===== src/rtl/fwd_hazard_unit_pkg.sv =====
// Shared types and constants for the forwarding / load-use hazard unit.
package fwd_hazard_unit_pkg;

    localparam int DATA_W_DEF = 32;
    localparam int REG_AW_DEF = 5;
    localparam int SEL_W      = 4;
    // Scoreboard addresses are held at a fixed width so the entry type does not depend on REG_AW.
    localparam int RD_MAX_W   = 8;

    localparam logic [SEL_W-1:0] FWD_RF = '0;

    typedef enum logic {
        RUN   = 1'b0,
        STALL = 1'b1
    } fsm_t;

    typedef struct packed {
        logic                valid;
        logic [RD_MAX_W-1:0] rd;
        logic                is_load;
    } sb_entry_t;

    function automatic logic [SEL_W-1:0] stage_sel(input int k);
        return SEL_W'(k + 1);
    endfunction

endpackage


===== src/rtl/fwd_hazard_unit_if.sv =====
// ID-side and ALU-side signal bundle of the forwarding / hazard unit.
interface fwd_hazard_unit_if
    import fwd_hazard_unit_pkg::*;
#(
    parameter int DATA_W = DATA_W_DEF,
    parameter int REG_AW = REG_AW_DEF,
    parameter int DEPTH  = 3,
    parameter int CNT_W  = 16
);
    logic                    flush;
    logic                    id_valid;
    logic [REG_AW-1:0]       id_rs;
    logic [REG_AW-1:0]       id_rt;
    logic                    id_uses_rs;
    logic                    id_uses_rt;
    logic [REG_AW-1:0]       id_rd;
    logic                    id_we;
    logic                    id_is_load;
    logic [DATA_W-1:0]       rf_rs_data;
    logic [DATA_W-1:0]       rf_rt_data;
    logic [DEPTH*DATA_W-1:0] stg_data;
    logic [DATA_W-1:0]       op_a;
    logic [DATA_W-1:0]       op_b;
    logic [SEL_W-1:0]        fwd_sel_a;
    logic [SEL_W-1:0]        fwd_sel_b;
    logic                    stall;
    logic                    issue;
    logic [CNT_W-1:0]        stall_cnt;
    logic [CNT_W-1:0]        hazard_cnt;

    modport master (
        output flush, id_valid, id_rs, id_rt, id_uses_rs, id_uses_rt, id_rd, id_we, id_is_load,
               rf_rs_data, rf_rt_data, stg_data,
        input  op_a, op_b, fwd_sel_a, fwd_sel_b, stall, issue, stall_cnt, hazard_cnt
    );

    modport slave (
        input  flush, id_valid, id_rs, id_rt, id_uses_rs, id_uses_rt, id_rd, id_we, id_is_load,
               rf_rs_data, rf_rt_data, stg_data,
        output op_a, op_b, fwd_sel_a, fwd_sel_b, stall, issue, stall_cnt, hazard_cnt
    );

endinterface


===== src/rtl/fwd_hazard_unit_fwd_src_select.sv =====
// Per-operand priority match over the scoreboard: youngest matching writer wins,
// forwarded if its data is ready, otherwise flagged as a load-use hazard.
module fwd_src_select
    import fwd_hazard_unit_pkg::*;
#(
    parameter int DATA_W   = DATA_W_DEF,
    parameter int REG_AW   = REG_AW_DEF,
    parameter int DEPTH    = 3,
    parameter int LOAD_LAT = 1
) (
    input  logic [REG_AW-1:0]       src_i,
    input  logic                    uses_i,
    input  logic [DATA_W-1:0]       rf_data_i,
    input  logic [DEPTH*DATA_W-1:0] stg_data_i,
    input  sb_entry_t [DEPTH-1:0]   sb_i,
    output logic [DATA_W-1:0]       op_o,
    output logic [SEL_W-1:0]        sel_o,
    output logic                    hazard_o
);

    logic [RD_MAX_W-1:0] src_ext;
    logic                src_live;
    logic                found;

    assign src_ext  = RD_MAX_W'(src_i);
    assign src_live = uses_i && (src_i != '0);

    always_comb begin
        op_o     = rf_data_i;
        sel_o    = FWD_RF;
        hazard_o = 1'b0;
        found    = 1'b0;
        for (int k = 0; k < DEPTH; k++) begin
            if (!found && src_live && sb_i[k].valid && (sb_i[k].rd == src_ext)) begin
                found = 1'b1;
                sel_o = stage_sel(k);
                // A load younger than LOAD_LAT has no data yet; operand is left as don't-care.
                if (!sb_i[k].is_load || (k >= LOAD_LAT)) begin
                    op_o = stg_data_i[k*DATA_W +: DATA_W];
                end else begin
                    hazard_o = 1'b1;
                end
            end
        end
    end

endmodule


===== src/rtl/fwd_hazard_unit.sv =====
// Operand forwarding and load-use stall control between the ID/EX register read and the ALU.
//   state | meaning
//   RUN   | ID instruction issues unless a load-use hazard is seen
//   STALL | hazard held; bubbles age the load until its data is ready
module fwd_hazard_unit
    import fwd_hazard_unit_pkg::*;
#(
    parameter int DATA_W   = DATA_W_DEF,
    parameter int REG_AW   = REG_AW_DEF,
    parameter int DEPTH    = 3,
    parameter int LOAD_LAT = 1,
    parameter int CNT_W    = 16
) (
    input  logic             clk,
    input  logic             rst_n,
    fwd_hazard_unit_if.slave hz_if
);

    fsm_t                  state_q, state_d;
    sb_entry_t [DEPTH-1:0] sb_q, sb_d;
    logic [CNT_W-1:0]      stall_cnt_q, stall_cnt_d;
    logic [CNT_W-1:0]      hazard_cnt_q, hazard_cnt_d;
    logic [DATA_W-1:0]     op_a, op_b;
    logic [SEL_W-1:0]      sel_a, sel_b;
    logic                  hazard_a, hazard_b;
    logic                  stall, issue, hazard_evt;

    fwd_src_select #(
        .DATA_W(DATA_W), .REG_AW(REG_AW), .DEPTH(DEPTH), .LOAD_LAT(LOAD_LAT)
    ) u_sel_a (
        .src_i      (hz_if.id_rs),
        .uses_i     (hz_if.id_uses_rs),
        .rf_data_i  (hz_if.rf_rs_data),
        .stg_data_i (hz_if.stg_data),
        .sb_i       (sb_q),
        .op_o       (op_a),
        .sel_o      (sel_a),
        .hazard_o   (hazard_a)
    );

    fwd_src_select #(
        .DATA_W(DATA_W), .REG_AW(REG_AW), .DEPTH(DEPTH), .LOAD_LAT(LOAD_LAT)
    ) u_sel_b (
        .src_i      (hz_if.id_rt),
        .uses_i     (hz_if.id_uses_rt),
        .rf_data_i  (hz_if.rf_rt_data),
        .stg_data_i (hz_if.stg_data),
        .sb_i       (sb_q),
        .op_o       (op_b),
        .sel_o      (sel_b),
        .hazard_o   (hazard_b)
    );

    assign stall = hz_if.id_valid && !hz_if.flush && (hazard_a || hazard_b);
    assign issue = hz_if.id_valid && !stall && !hz_if.flush;

    always_ff @(posedge clk or negedge rst_n) begin
        if (!rst_n) begin
            state_q <= RUN;
        end else begin
            state_q <= state_d;
        end
    end

    always_comb begin
        state_d = state_q;
        case (state_q)
            RUN:     if (stall)  state_d = STALL;
            STALL:   if (!stall) state_d = RUN;
            default: state_d = RUN;
        endcase
        if (hz_if.flush) state_d = RUN;
    end

    always_comb begin
        hazard_evt = (state_q == RUN) && stall;
    end

    // A stall pushes an invalid entry, so the blocking load keeps ageing toward LOAD_LAT.
    always_comb begin
        sb_d = '0;
        if (!hz_if.flush) begin
            for (int k = DEPTH - 1; k > 0; k--) begin
                sb_d[k] = sb_q[k-1];
            end
            sb_d[0].valid   = issue && hz_if.id_we && (hz_if.id_rd != '0);
            sb_d[0].rd      = RD_MAX_W'(hz_if.id_rd);
            sb_d[0].is_load = hz_if.id_is_load;
        end
    end

    always_comb begin
        stall_cnt_d  = stall_cnt_q;
        hazard_cnt_d = hazard_cnt_q;
        if (stall && (stall_cnt_q != '1)) begin
            stall_cnt_d = stall_cnt_q + CNT_W'(1);
        end
        if (hazard_evt && (hazard_cnt_q != '1)) begin
            hazard_cnt_d = hazard_cnt_q + CNT_W'(1);
        end
    end

    always_ff @(posedge clk or negedge rst_n) begin
        if (!rst_n) begin
            sb_q         <= '0;
            stall_cnt_q  <= '0;
            hazard_cnt_q <= '0;
        end else begin
            sb_q         <= sb_d;
            stall_cnt_q  <= stall_cnt_d;
            hazard_cnt_q <= hazard_cnt_d;
        end
    end

    assign hz_if.op_a       = op_a;
    assign hz_if.op_b       = op_b;
    assign hz_if.fwd_sel_a  = sel_a;
    assign hz_if.fwd_sel_b  = sel_b;
    assign hz_if.stall      = stall;
    assign hz_if.issue      = issue;
    assign hz_if.stall_cnt  = stall_cnt_q;
    assign hz_if.hazard_cnt = hazard_cnt_q;

endmodule


===== src/flat_wrapper.sv =====
// flat-port wrapper written by rule: the top's interface ports become plain ports
module fwd_hazard_unit_flat import fwd_hazard_unit_pkg::*;
#(
    parameter int DATA_W   = DATA_W_DEF,
    parameter int REG_AW   = REG_AW_DEF,
    parameter int DEPTH    = 3,
    parameter int LOAD_LAT = 1,
    parameter int CNT_W    = 16
)
  (clk, rst_n, hz_if_flush, hz_if_id_valid, hz_if_id_rs, hz_if_id_rt, hz_if_id_uses_rs, hz_if_id_uses_rt, hz_if_id_rd, hz_if_id_we, hz_if_id_is_load, hz_if_rf_rs_data, hz_if_rf_rt_data, hz_if_stg_data, hz_if_op_a, hz_if_op_b, hz_if_fwd_sel_a, hz_if_fwd_sel_b, hz_if_stall, hz_if_issue, hz_if_stall_cnt, hz_if_hazard_cnt);
  fwd_hazard_unit_if #(.DATA_W(DATA_W), .REG_AW(REG_AW), .DEPTH(DEPTH), .CNT_W(CNT_W)) hz_if_i ();
  input  logic clk;
  input  logic rst_n;
  input wire logic [$bits(hz_if_i.flush)-1:0] hz_if_flush;
  input wire logic [$bits(hz_if_i.id_valid)-1:0] hz_if_id_valid;
  input wire logic [$bits(hz_if_i.id_rs)-1:0] hz_if_id_rs;
  input wire logic [$bits(hz_if_i.id_rt)-1:0] hz_if_id_rt;
  input wire logic [$bits(hz_if_i.id_uses_rs)-1:0] hz_if_id_uses_rs;
  input wire logic [$bits(hz_if_i.id_uses_rt)-1:0] hz_if_id_uses_rt;
  input wire logic [$bits(hz_if_i.id_rd)-1:0] hz_if_id_rd;
  input wire logic [$bits(hz_if_i.id_we)-1:0] hz_if_id_we;
  input wire logic [$bits(hz_if_i.id_is_load)-1:0] hz_if_id_is_load;
  input wire logic [$bits(hz_if_i.rf_rs_data)-1:0] hz_if_rf_rs_data;
  input wire logic [$bits(hz_if_i.rf_rt_data)-1:0] hz_if_rf_rt_data;
  input wire logic [$bits(hz_if_i.stg_data)-1:0] hz_if_stg_data;
  output wire logic [$bits(hz_if_i.op_a)-1:0] hz_if_op_a;
  output wire logic [$bits(hz_if_i.op_b)-1:0] hz_if_op_b;
  output wire logic [$bits(hz_if_i.fwd_sel_a)-1:0] hz_if_fwd_sel_a;
  output wire logic [$bits(hz_if_i.fwd_sel_b)-1:0] hz_if_fwd_sel_b;
  output wire logic [$bits(hz_if_i.stall)-1:0] hz_if_stall;
  output wire logic [$bits(hz_if_i.issue)-1:0] hz_if_issue;
  output wire logic [$bits(hz_if_i.stall_cnt)-1:0] hz_if_stall_cnt;
  output wire logic [$bits(hz_if_i.hazard_cnt)-1:0] hz_if_hazard_cnt;
  assign hz_if_i.flush = hz_if_flush;
  assign hz_if_i.id_valid = hz_if_id_valid;
  assign hz_if_i.id_rs = hz_if_id_rs;
  assign hz_if_i.id_rt = hz_if_id_rt;
  assign hz_if_i.id_uses_rs = hz_if_id_uses_rs;
  assign hz_if_i.id_uses_rt = hz_if_id_uses_rt;
  assign hz_if_i.id_rd = hz_if_id_rd;
  assign hz_if_i.id_we = hz_if_id_we;
  assign hz_if_i.id_is_load = hz_if_id_is_load;
  assign hz_if_i.rf_rs_data = hz_if_rf_rs_data;
  assign hz_if_i.rf_rt_data = hz_if_rf_rt_data;
  assign hz_if_i.stg_data = hz_if_stg_data;
  assign hz_if_op_a = hz_if_i.op_a;
  assign hz_if_op_b = hz_if_i.op_b;
  assign hz_if_fwd_sel_a = hz_if_i.fwd_sel_a;
  assign hz_if_fwd_sel_b = hz_if_i.fwd_sel_b;
  assign hz_if_stall = hz_if_i.stall;
  assign hz_if_issue = hz_if_i.issue;
  assign hz_if_stall_cnt = hz_if_i.stall_cnt;
  assign hz_if_hazard_cnt = hz_if_i.hazard_cnt;
  fwd_hazard_unit #(.DATA_W(DATA_W), .REG_AW(REG_AW), .DEPTH(DEPTH), .LOAD_LAT(LOAD_LAT), .CNT_W(CNT_W)) u_core (.clk(clk), .rst_n(rst_n), .hz_if(hz_if_i));
endmodule

===== config.mk =====
export PLATFORM = ihp-sg13g2
export DESIGN_NAME = fwd_hazard_unit_flat
export DESIGN_NICKNAME = d
export VERILOG_FILES = /design/src/rtl/fwd_hazard_unit_pkg.sv /design/src/rtl/fwd_hazard_unit_if.sv /design/src/rtl/fwd_hazard_unit_fwd_src_select.sv /design/src/rtl/fwd_hazard_unit.sv /design/src/flat_wrapper.sv
export SDC_FILE = /design/constraint.sdc
export NUM_CORES = 1
export LEC_CHECK = 0
export ABC_AREA = 0
export CORE_UTILIZATION = 35
export CTS_CLUSTER_DIAMETER = 60
export DETAILED_ROUTE_END_ITERATION = 8
export DONT_BUFFER_PORTS = 1
export HOLD_SLACK_MARGIN = 0.12
export PLACE_DENSITY = 0.53
export SYNTH_ARGS = -nofsm -noshare
export SYNTH_HDL_FRONTEND = slang
export SYNTH_SLANG_ARGS = --single-unit

===== constraint.sdc =====
create_clock -name clk -period 4.2 [get_ports clk]
set_input_delay 1.05 -clock clk [delete_from_list [all_inputs] [get_ports clk]]
set_output_delay 1.05 -clock clk [all_outputs]
set_load 0.01 [all_outputs]

---- Yosys cells after proc, flatten, opt, wreduce, memory -nomap -nowiden ----
Index checks and enable logic that the tools add are counted.
cells by class
  add/sub/neg operators ................... 2
  equality and inequality tests ........... 8
  mux-type cells .......................... 24
  bitwise logic cells ..................... 1
  reductions and logical operators ........ 37
operator list
  kind                                                              number
  32-bit 2-to-1 mux                                                 8
  8-bit by 5-bit equality test with 1-bit output                    6
  16-bit by 1-bit adder with 16-bit output (second input constant)  2
  16-bit != test (second input constant)                            2
  30-bit 2-to-1 mux                                                 1
  1-bit logical AND                                                 27
  5-bit nonzero test                                                3
  1-bit 2-to-1 mux                                                  11
  4-bit 2-to-1 mux                                                  2
  1-bit zero test                                                   6
  2-bit 2-to-1 mux                                                  2
  1-bit logical OR                                                  1
  1-bit NOT                                                         1
word-level totals
  flip-flop bits (word level) ............. 62
  input bits .............................. 183

---- Depth between registers and ports, before layout ----
Gate-level depths: netlist (run 1).
  word-level depth ........................ 15
  mapped depth ............................ 9
  gate-level depth less buffers ........... 7

---- Cells and area by module ----
From an unflattened synthesis (run 1), not the netlist that was laid out.
second synthesis, totals
  cells, all modules ...................... 674
  area total of the unflattened synthesis .. 9416.7 um2
modules (own cells, without submodules)
  module                            times used  cells an instance  area an instance (um2)
  fwd_hazard_unit                   1           213                4253.0
  fwd_src_select at u_core.u_sel_a  1           233                2607.3
  fwd_src_select at u_core.u_sel_b  1           228                2556.5

---- Worst setup path before layout (run 1) ----
Ideal clock, no wire load.
  kind .................................... input to output
  start point ............................. input port hz_if_id_rt[4]
  end point ............................... output port hz_if_op_b[28]
  data arrival time ....................... 2.133 ns
  path slack .............................. 1.017 ns
  stages on the path ...................... 7
  buffers on the path ..................... 1
  path through ............................ xnor2_1 -> nand4_1 -> nor4_2 -> buf_8 -> mux2_1 -> nand2b_1 -> nand2_1
between the ends
  word-level cells in the longest chain between the ends .. 15
ends and longest elaborated chain
  element                          RTL line                              text
  from (decl)                      flat_wrapper.sv:17                    input wire logic [$bits(hz_if_i.id_rt)-1:0] hz_if_id_rt;
  5-bit nonzero test               fwd_hazard_unit_fwd_src_select.sv:26  assign src_live = uses_i && (src_i != '0);
  1-bit logical AND                fwd_hazard_unit_fwd_src_select.sv:26
  1-bit logical AND (2 in series)  fwd_hazard_unit_fwd_src_select.sv:34  if (!found && src_live && sb_i[k].valid && (sb_i[k].rd == src_ext)) begin
  1-bit 2-to-1 mux                 fwd_hazard_unit_fwd_src_select.sv:34
  1-bit zero test                  fwd_hazard_unit_fwd_src_select.sv:34
  1-bit logical AND (3 in series)  fwd_hazard_unit_fwd_src_select.sv:34
  1-bit 2-to-1 mux                 fwd_hazard_unit_fwd_src_select.sv:34
  1-bit zero test                  fwd_hazard_unit_fwd_src_select.sv:34
  1-bit logical AND (3 in series)  fwd_hazard_unit_fwd_src_select.sv:34
  32-bit 2-to-1 mux *              fwd_hazard_unit_fwd_src_select.sv:34
  to (decl)                        flat_wrapper.sv:27                    output wire logic [$bits(hz_if_i.op_b)-1:0] hz_if_op_b;
Mark *: on every way between the ends. The rest lies on a longest branch, timed or not.

---- Worst setup path in the final report (run 1) ----
  start point ............................. input port hz_if_id_rt[3]
  end point ............................... output port hz_if_op_b[17]
Same word-level chain as after synthesis.

==> results of run 1 <==
area by class of cell:
type                       count  area [um2]  share of cell area [%]
multi-input combinational    416        4800                    57.3
sequential                    52        2550                    30.4
clock inverter                 4        21.8                   0.260
tie                            4        29.0                   0.347
timing repair buffer          48         359                    4.29
inverter                      74         405                    4.83
clock buffer                   9         212                    2.54
kinds of logic after synthesis:
group,count (synthesis),share of synthesized area (%)
other,1,0.0895
XOR/XNOR,57,10.2
flip-flops,52,31.4
buffers and inverters,113,9.27
AO/OA/AOI/OAI,78,13.2
multiplexers,36,8.06
AND/OR/NAND/NOR,245,27.7
placed cells by master, fill, tap and decap left out:
master     n
inv_1     77
and4_1     3
nand2b_1   6
xnor2_1   32
inv_2      1
buf_8      9
nor2_1    41
nor3_1     9
and2_1     1
nand2_1   76
nor4_2     2
and3_1    36
o21ai_1    3
buf_2      6
a221oi_1  62
a21o_1     6
nor2b_1   18
a22oi_1    2
nand4_1   14
a21oi_1    5
or2_1      4
or3_1      2
or4_1      1
mux2_1    36
buf_1     42
nor4_1    15
xor2_1    25
dfrbpq_1  52
tielo      4
nand3_1   17
layer usage:
layer   up-vias  part of all wire, %  GRT usage (%)
Metal1     2113                    -              -
Metal2     1999                   51           21.7
Metal3      134                   46           12.8
Metal4        0                  3.1          0.103
Metal5        -                    0              0
power by group through the flow:
stage / registers [mW] / clock network [mW] / logic, mW
2_1_floorplan: 0.683 / 0 / 0.0728
3_3_place_gp: 0.685 / 0 / 0.0849
3_5_place_dp: 0.685 / 0 / 0.0873
4_1_cts: 0.679 / 0.283 / 0.0875
5_1_grt: 0.679 / 0.300 / 0.0974
6_report: 0.679 / 0.276 / 0.0889
synth_stat cells, drive strengths merged, types with 9 or more instances:
cell type | instances | area [um2]
nand4 | 14 | 152
nand3 | 17 | 154
buf | 39 | 347
nor2b | 18 | 163
nor2 | 41 | 298
and3 | 36 | 457
xor2 | 25 | 363
mux2 | 36 | 653
nor3 | 9 | 81.6
nand2 | 76 | 552
nor4 | 17 | 207
inv | 74 | 405
a221oi | 62 | 900
xnor2 | 32 | 464
dfrbpq | 52 | 2550
state kept, by name, indices dropped and copies added (netlist names):
signal and cells:
u_core.hz_if.hazard_cnt 16, u_core.hz_if.stall_cnt 16, u_core.sb_q 19, u_core.state_q 1
worst max-delay path: cells and delay by family:
kind	cells	cell delay, ps
AO/OA/AOI/OAI	2	610
buffers and inverters	2	350
XOR/XNOR	1	90
AND/OR/NAND/NOR	3	470
worst min-delay path by stage:
stage	start	endpoint	slack [ps]	cells past startpoint
floorplan	u_core.sb_q[9]	u_core.sb_q[19]	270	1
global placement	u_core.sb_q[13]	u_core.sb_q[23]	300	1
detailed placement	u_core.sb_q[9]	u_core.sb_q[19]	290	1
CTS	u_core.sb_q[9]	u_core.sb_q[19]	300	1
global route	u_core.sb_q[9]	u_core.sb_q[19]	320	1
finish	u_core.sb_q[9]	u_core.sb_q[19]	290	1
==> results.py, run 1 <==
metrics = {
    "status": {
        "status": "complete, no violations",
    },
    "timing": {
        "finalMaxSlewViolations": 0,
        "setup_ws_ps": 585,
        "min_period_ps": 3610,
        "tightest_slew_ps": 728,
        "final_hold_viol_count": 0,
        "rsz0062_at_grt": "false",
        "final-setup-viol-count": 0,
        "fin_crit_sh_pct": 86.1,
        "fmax_mhz": 277,
        "whs_ps": 291,
        "finalSetupTns_ps": 0,
        "relSlewSlack_pct": 71.0,
        "drv_fanout": 0,
        "finClkSkew_ps": 1.64,
    },
    "floorplan": {
        "die_w_um": 187,
        "tap_cells": 0,
        "die_height_um": 187,
        "core_mm2": 0.0224,
        "start_util_pct": 36.2,
        "rows": 39,
        "pin_count": 289,
        "die_area_mm2": 0.0350,
    },
    "placed_design": {
        "place_inst": 594,
        "dpl.hpwl_mm": 20.3,
        "numPortBuffers": 0,
        "place_area_mm2": 0.00814,
        "post-place-ws_ps": 577,
        "place_congestion": 0.525,
    },
    "clocking": {
        "cts-resized-gates": 0,
        "cts_tree": "done",
        "htreeDepth": 3,
        "cts_buffer_depth": 2,
        "clockRootBuffer": "buf_8",
        "cts_setup_buffers": 0,
        "numCtsBuffers": 9,
        "clock_latency_ps": 170,
        "cts_hold_buf": 0,
        "path_clk_slew_ps": 30,
        "clock_sinks": 52,
    },
    "min_path": {
        "hold_path.class": "reg2reg",
    },
    "setup_path": {
        "end_kind": "primary output",
        "reg2reg_depth": 8,
        "regToRegEndpoint": "u_core.hz_if.stall_cnt[2]",
        "required_ps": 3150,
        "regToRegSetupSlack_ps": 2200,
        "cp_cell_sequence": "xor2_1 > nor4_1 > nand3_1 > a21oi_1 > buf_2 > buf_1 > nor2_1 > a221oi_1",
        "arrival_ps": 2560,
        "critPathKind": "in2out",
        "critPathMaxFanout": 8,
        "critPathSlowestCell": "a21oi_1",
        "worst_setup_path_start_kind": "input pin",
        "critPathLaunch": "hz_if_id_rt[3]",
        "r2r_start": "u_core.sb_q[2]",
        "max_stage_delay_ps": 420,
        "crit_path_end": "hz_if_op_b[17]",
    },
    "route": {
        "drc": 0,
        "vias": 4246,
        "wl_metal3_mm": 10.7,
        "route.metal4.wl_um": 736,
        "routed_via_density": 7.00,
        "wl_mm": 23.6,
        "wl_per_cell_um": 38.8,
        "drt-initial-drc-count": 304,
        "firstDrtPassIters": 4,
        "wl_metal2_mm": 12.1,
        "ant_nets": 0,
    },
    "power_and_ir_drop": {
        "p_leak_nw": 899,
        "comb_power_share_pct": 8.5,
        "p_sw_share_pct": 16.4,
        "power_mw": 1.04,
        "p_sw_mw": 0.171,
        "power_density_mw_per_mm2": 125,
        "pwr-share-seq_pct": 65.0,
        "peakVddDrop_mv": 1.17,
        "internal_power_mw": 0.872,
        "p_clk_share_pct": 26.5,
    },
    "global_routing": {
        "grt_max_degree": 53,
        "grtUsageTotal_pct": 8.41,
        "antenna_found_initial": 0,
        "grt_pass1_wl_mm": 32.8,
        "overflow": 0,
        "grt_pass1_vias": 4171,
    },
    "cells_and_area": {
        "postLayoutCoreUtil_pct": 37.4,
        "final_area_mm2": 0.00837,
        "area_delta_synth_final_pct": 3.31,
        "stdcell_count": 607,
        "final_nets": 788,
        "nFillCells": 1466,
        "antennaDiodeCount": 0,
        "drive_gt1_share_pct": 2.97,
    },
    "job": {
        "cap_violations": 0,
    },
    "synth": {
        "syn_area_mm2": 0.00810,
        "syn_avg_cell_area_um2": 13.9,
        "synth.distinct_cells": 30,
        "synth_flop_cell": "dfrbpq_1",
        "ys_warn_count": 1,
        "ys_ff_latch": 52,
        "yosysSeqAreaShare_pct": 31.4,
        "syn_inst": 582,
    },
}
(Power assumes the default switching activity.)
==> inputs of run 2 (changes only) <==
--- a/config.mk
+++ b/config.mk
@@ -14,4 +14,5 @@
 export PLACE_DENSITY = 0.53
 export SYNTH_ARGS = -nofsm -noshare
 export SYNTH_HDL_FRONTEND = slang
+export SYNTH_HIERARCHICAL = 1
 export SYNTH_SLANG_ARGS = --single-unit
==> constraint.sdc (replaced) <==
create_clock -name clk -period 3.6 [get_ports clk]
set_input_delay 0.9 -clock clk [delete_from_list [all_inputs] [get_ports clk]]
set_output_delay 0.9 -clock clk [all_outputs]
set_load 0.01 [all_outputs]
==> results.py, run 2 <==
metrics = {
    "cells_and_area": {
        "antennaDiodeCount": 0,
        "stdcell_count": 713,
        "layout_common_cells": "a21oi_1, nand2_1, nand3_1, mux2_1, a21o_1",
        "final_nets": 894,
        "area_delta_synth_final_pct": 3.80,
        "largest_register_ffs": 19,
        "final_common_cell": "a21oi_1",
        "top_register": "u_core/sb_q",
        "drive_gt1_share_pct": 4.35,
    },
    "setup_path": {
        "critPathSlowestCell": "and3_1",
        "cp_cell_sequence": "xor2_1 > nor4_1 > and3_1 > nor2_1 > or2_1 > buf_1 > buf_1 > a21o_1",
        "reg2reg_depth": 8,
        "cpLargestDelayFamily": "simple AND/OR/NAND/NOR gates",
        "path_common_cell": "buf_1",
        "regToRegEndpoint": "u_core/hz_if.stall_cnt[10]",
        "critPathMaxFanout": 8,
        "regToRegSetupSlack_ps": 1530,
        "required_ps": 2700,
        "path_depth": 8,
        "max_stage_delay_ps": 280,
        "path_buf_inv": 2,
        "arrival_ps": 2370,
        "end_kind": "primary output",
        "r2r_start": "u_core/sb_q[4]",
        "critPathKind": "in2out",
        "worst_setup_path_start_kind": "input pin",
    },
    "floorplan": {
        "pin_count": 289,
        "tap_cells": 0,
        "core_mm2": 0.0258,
        "start_util_pct": 36.0,
        "die_area_mm2": 0.0392,
        "die_w_um": 198,
        "die_height_um": 198,
        "rows": 42,
    },
    "route": {
        "vias": 5022,
        "drt-initial-drc-count": 423,
        "firstDrtPassIters": 4,
        "wl_mm": 27.7,
        "wl_per_cell_um": 38.9,
        "drc": 0,
        "ant_nets": 0,
        "routed_via_density": 7.04,
    },
    "timing": {
        "whs_ps": 288,
        "min_period_ps": 3270,
        "finalMaxSlewViolations": 0,
        "tightest_slew_ps": 475,
        "fin_crit_sh_pct": 90.9,
        "rsz0062_at_grt": "false",
        "final-setup-viol-count": 0,
        "relSlewSlack_pct": 81.1,
        "setup_ws_ps": 326,
        "drv_fanout": 0,
        "finalSetupTns_ps": 0,
        "finClkSkew_ps": 3.08,
        "final_hold_viol_count": 0,
        "fmax_mhz": 305,
    },
    "min_path": {
        "min_to": "u_core/sb_q[29]",
        "holdCritStartpoint": "u_core/sb_q[19]",
        "hold_depth": 1,
        "hold_path.class": "reg2reg",
    },
    "placed_design": {
        "place_congestion": 0.597,
        "post-place-ws_ps": 344,
        "numPortBuffers": 0,
        "place_inst": 700,
        "dpl.hpwl_mm": 23.7,
    },
    "status": {
        "status": "complete, no violations",
    },
    "clocking": {
        "path_clk_slew_ps": 30,
        "cts-resized-gates": 0,
        "cts_buffer_depth": 2,
        "clock_sinks": 52,
        "clockRootBuffer": "buf_8",
        "cts_setup_buffers": 0,
        "clock_latency_ps": 170,
        "numCtsBuffers": 9,
        "htreeDepth": 3,
        "cts_tree": "done",
        "cts_hold_buf": 0,
    },
    "global_routing": {
        "grtUsageTotal_pct": 8.97,
        "grt_pass1_vias": 4912,
        "antenna_found_initial": 0,
        "overflow": 0,
        "grt_max_degree": 53,
        "grt_pass1_wl_mm": 39.7,
    },
    "power_and_ir_drop": {
        "power_density_mw_per_mm2": 126,
        "power_mw": 1.21,
        "peakVddDrop_mv": 2.30,
        "p_leak_nw": 1030,
    },
    "synth": {
        "ys_warn_count": 6,
        "syn_avg_cell_area_um2": 13.9,
        "syn_inst": 670,
        "syn_area_mm2": 0.00930,
    },
    "job": {
        "cap_violations": 0,
    },
}
-- run 2: cell types whose count changed in the layout (fill, tap and decap cells not counted), sizes merged, moves of 29 or more --
cell and change:
a21o +61, nand3 +57, a21oi +81, and3 -29
a221oi -62, inv -54, mux2 +36
-- run 2: how the worst max path moves through the flow --
stage,start,end,slack [ps]
after floorplan,hz_if_id_rs[4],hz_if_op_a[0],790
after global placement,hz_if_id_rt[3],hz_if_op_b[27],390
after detailed placement,hz_if_id_rt[3],hz_if_op_b[27],340
after CTS,hz_if_id_rt[3],hz_if_op_b[27],340
after global routing,hz_if_id_rt[3],hz_if_op_b[27],220
final,hz_if_id_rt[3],hz_if_op_b[27],330
-- run 2: cell type report --
cell class / instances / area [um2]
repair buffers: 64 / 537
fillers: 1698 / 16200
clock inverters: 4 / 21.8
flip-flops and latches: 52 / 2550
inverters: 20 / 109
tie cells: 22 / 160
multi-input cells: 542 / 6070
clock buffers: 9 / 212
-- run 2: per-layer routing --
metal	wire [um]	up-vias	global-route usage, %
Metal1	-	2459	-
Metal2	13000	2376	20.9
Metal3	13600	187	15.1
Metal4	1040	0	0.440
Metal5	0	-	0
-- run 2: per-stage QoR --
| stage | utilization (%) | cell area (um2) |
|---|---|---|
| floorplan | - | 9440 |
| global placement | 36.5 | 9420 |
| detailed placement | 36.5 | 9420 |
| CTS | 37.4 | 9650 |
| global route | 37.4 | 9650 |
| finish | 37.4 | 9650 |
-- run 2: where the power goes --
group,internal (mW),switching [mW]
Sequential,0.779,0.00494
Combinational,0.0506,0.0536
Clock,0.187,0.138
Total,1.02,0.196
==> inputs of run 3 (changes only) <==
--- a/config.mk
+++ b/config.mk
@@ -11,7 +11,7 @@
 export DETAILED_ROUTE_END_ITERATION = 8
 export DONT_BUFFER_PORTS = 1
 export HOLD_SLACK_MARGIN = 0.12
-export PLACE_DENSITY = 0.53
+export PLACE_DENSITY = 0.55
 export SYNTH_ARGS = -nofsm -noshare
 export SYNTH_HDL_FRONTEND = slang
 export SYNTH_HIERARCHICAL = 1
==> constraint.sdc (replaced) <==
create_clock -name clk -period 2.75 [get_ports clk]
set_input_delay 0.6875 -clock clk [delete_from_list [all_inputs] [get_ports clk]]
set_output_delay 0.6875 -clock clk [all_outputs]
set_load 0.01 [all_outputs]
==> results.py, run 3 (synthesis results as in run 2) <==
metrics = {
    "placed_design": {
        "place_congestion": 0.585,
        "numPortBuffers": 0,
        "dpl.hpwl_mm": 23.8,
    },
    "power_and_ir_drop": {
        "internal_power_mw": 1.33,
        "p_clk_share_pct": 27.0,
        "peakVddDrop_mv": 1.89,
        "p_sw_share_pct": 16.2,
        "pwr-share-seq_pct": 64.5,
        "comb_power_share_pct": 8.6,
        "power_density_mw_per_mm2": 160,
        "p_sw_mw": 0.257,
        "p_leak_nw": 1030,
    },
    "floorplan": {
        "tap_cells": 0,
        "pin_count": 289,
        "die_height_um": 198,
        "start_util_pct": 36.0,
        "die_area_mm2": 0.0392,
        "rows": 42,
        "core_mm2": 0.0258,
        "die_w_um": 198,
    },
    "cells_and_area": {
        "nFillCells": 1664,
        "drive_gt1_share_pct": 5.87,
        "final_common_cell": "a21oi_1",
        "final_nets": 913,
        "top_register": "u_core/sb_q",
        "antennaDiodeCount": 0,
        "area_delta_synth_final_pct": 6.63,
        "largest_register_ffs": 19,
        "layout_common_cells": "a21oi_1, nand2_1, nand3_1, mux2_1, a21o_1",
    },
    "route": {
        "drt-initial-drc-count": 318,
        "vias": 5136,
        "drc": 0,
        "wl_metal3_mm": 14.0,
        "ant_nets": 0,
        "wl_per_cell_um": 38.2,
        "firstDrtPassIters": 4,
        "route.metal4.wl_um": 941,
        "routed_via_density": 7.02,
        "wl_mm": 28.0,
        "wl_metal2_mm": 13.0,
    },
    "min_path": {
        "hold_depth": 1,
        "hold_path.class": "reg2reg",
    },
    "clocking": {
        "cts_buffer_depth": 2,
        "numCtsBuffers": 9,
        "htreeDepth": 3,
        "clock_sinks": 52,
        "cts_tree": "done",
        "clock_latency_ps": 180,
        "path_clk_slew_ps": 30,
        "clockRootBuffer": "buf_8",
    },
    "setup_path": {
        "end_kind": "primary output",
        "max_stage_delay_ps": 180,
        "reg2reg_depth": 9,
        "cp_cell_sequence": "xor2_1 > nor4_2 > nand3_1 > nor3_2 > buf_8 > buf_1 > buf_4 > mux2_1 > a21o_1",
        "critPathKind": "in2out",
        "required_ps": 2060,
        "critPathMaxFanout": 8,
        "arrival_ps": 1980,
        "critPathSlowestCell": "nor4_2",
        "worst_setup_path_start_kind": "input pin",
    },
    "timing": {
        "final-setup-viol-count": 0,
        "final_hold_viol_count": 0,
        "fmax_mhz": 375,
        "whs_ps": 291,
        "finClkSkew_ps": 2.41,
        "min_period_ps": 2670,
        "relSlewSlack_pct": 85.5,
        "fin_crit_sh_pct": 97.0,
        "rsz0062_at_grt": "false",
        "finalMaxSlewViolations": 0,
        "tightest_slew_ps": 364,
        "drv_fanout": 0,
        "finalSetupTns_ps": 0,
    },
    "global_routing": {
        "overflow": 0,
        "antenna_found_initial": 0,
        "grtUsageTotal_pct": 9.04,
        "grt_pass1_wl_mm": 39.7,
        "grt_pass1_vias": 4853,
        "grt_max_degree": 53,
    },
    "status": {
        "status": "complete, no violations",
    },
    "job": {
        "cap_violations": 0,
    },
}
==> run 3: critical path: cells and delay by family <==
kind,cells,cell delay (ps)
buffers and inverters,3,360
AO/OA/AOI/OAI,1,160
AND/OR/NAND/NOR,3,460
multiplexers,1,180
XOR/XNOR,1,130
==> run 3: power groups by stage <==
stage	combinational, mW	clock (mW)	sequential (mW)
CTS	0.135	0.437	1.03
detailed placement	0.135	0	1.04
global placement	0.133	0	1.03
floorplan	0.113	0	1.03
finish	0.136	0.429	1.03
global route	0.148	0.461	1.03
==> run 3: area by class of cell <==
type	count	area (um2)	share of cell area, %
clock inverter	4	21.8	0.220
tie	22	160	1.61
clock buffer	9	212	2.14
sequential	52	2550	25.7
inverter	20	109	1.10
timing repair buffer	83	800	8.07
multi-input combinational	542	6070	61.2
==> run 3: through the flow <==
| step | util (%) | instance area (um2) | setup slack, ps | cells | power [mW] |
|---|---|---|---|---|---|
| after floorplan | - | 9440 | 367 | 689 | 1.15 |
| after global placement | 37.4 | 9670 | 165 | 718 | 1.17 |
| after detailed placement | 37.4 | 9670 | 90.5 | 718 | 1.17 |
| after CTS | 38.3 | 9900 | 89.4 | 731 | 1.60 |
| after global routing | 38.4 | 9920 | 5.91 | 732 | 1.63 |
| final | 38.4 | 9920 | 82.2 | 732 | 1.59 |
==> run 3: final timing paths <==
| path | start | end | slack, ps |
|---|---|---|---|
| max | hz_if_id_rt[3] | hz_if_op_b[22] | 80 |
| min | u_core/sb_q[9] | u_core/sb_q[19] | 290 |
| max reg2reg | u_core/sb_q[4] | u_core/hz_if.stall_cnt[14] | 860 |
| min reg2reg | u_core/sb_q[9] | u_core/sb_q[19] | 290 |
| max in group asynchronous | rst_n | u_core/sb_q[23] | 2100 |
| min in group asynchronous | rst_n | u_core/hz_if.hazard_cnt[4] | 610 |
==> run 3: what timing repair did <==
item,CTS,global route
setup buffers,0,1
resized for setup,0,1
endpoints found under the setup margin,0,2
hold buffers,0,0
==> run 3: metal layers <==
| layer | share of wire, % | track usage (%) |
|---|---|---|
| Metal5 | 0.043 | 0 |
| Metal4 | 3.4 | 0.417 |
| Metal3 | 50 | 15.5 |
| Metal2 | 47 | 20.8 |
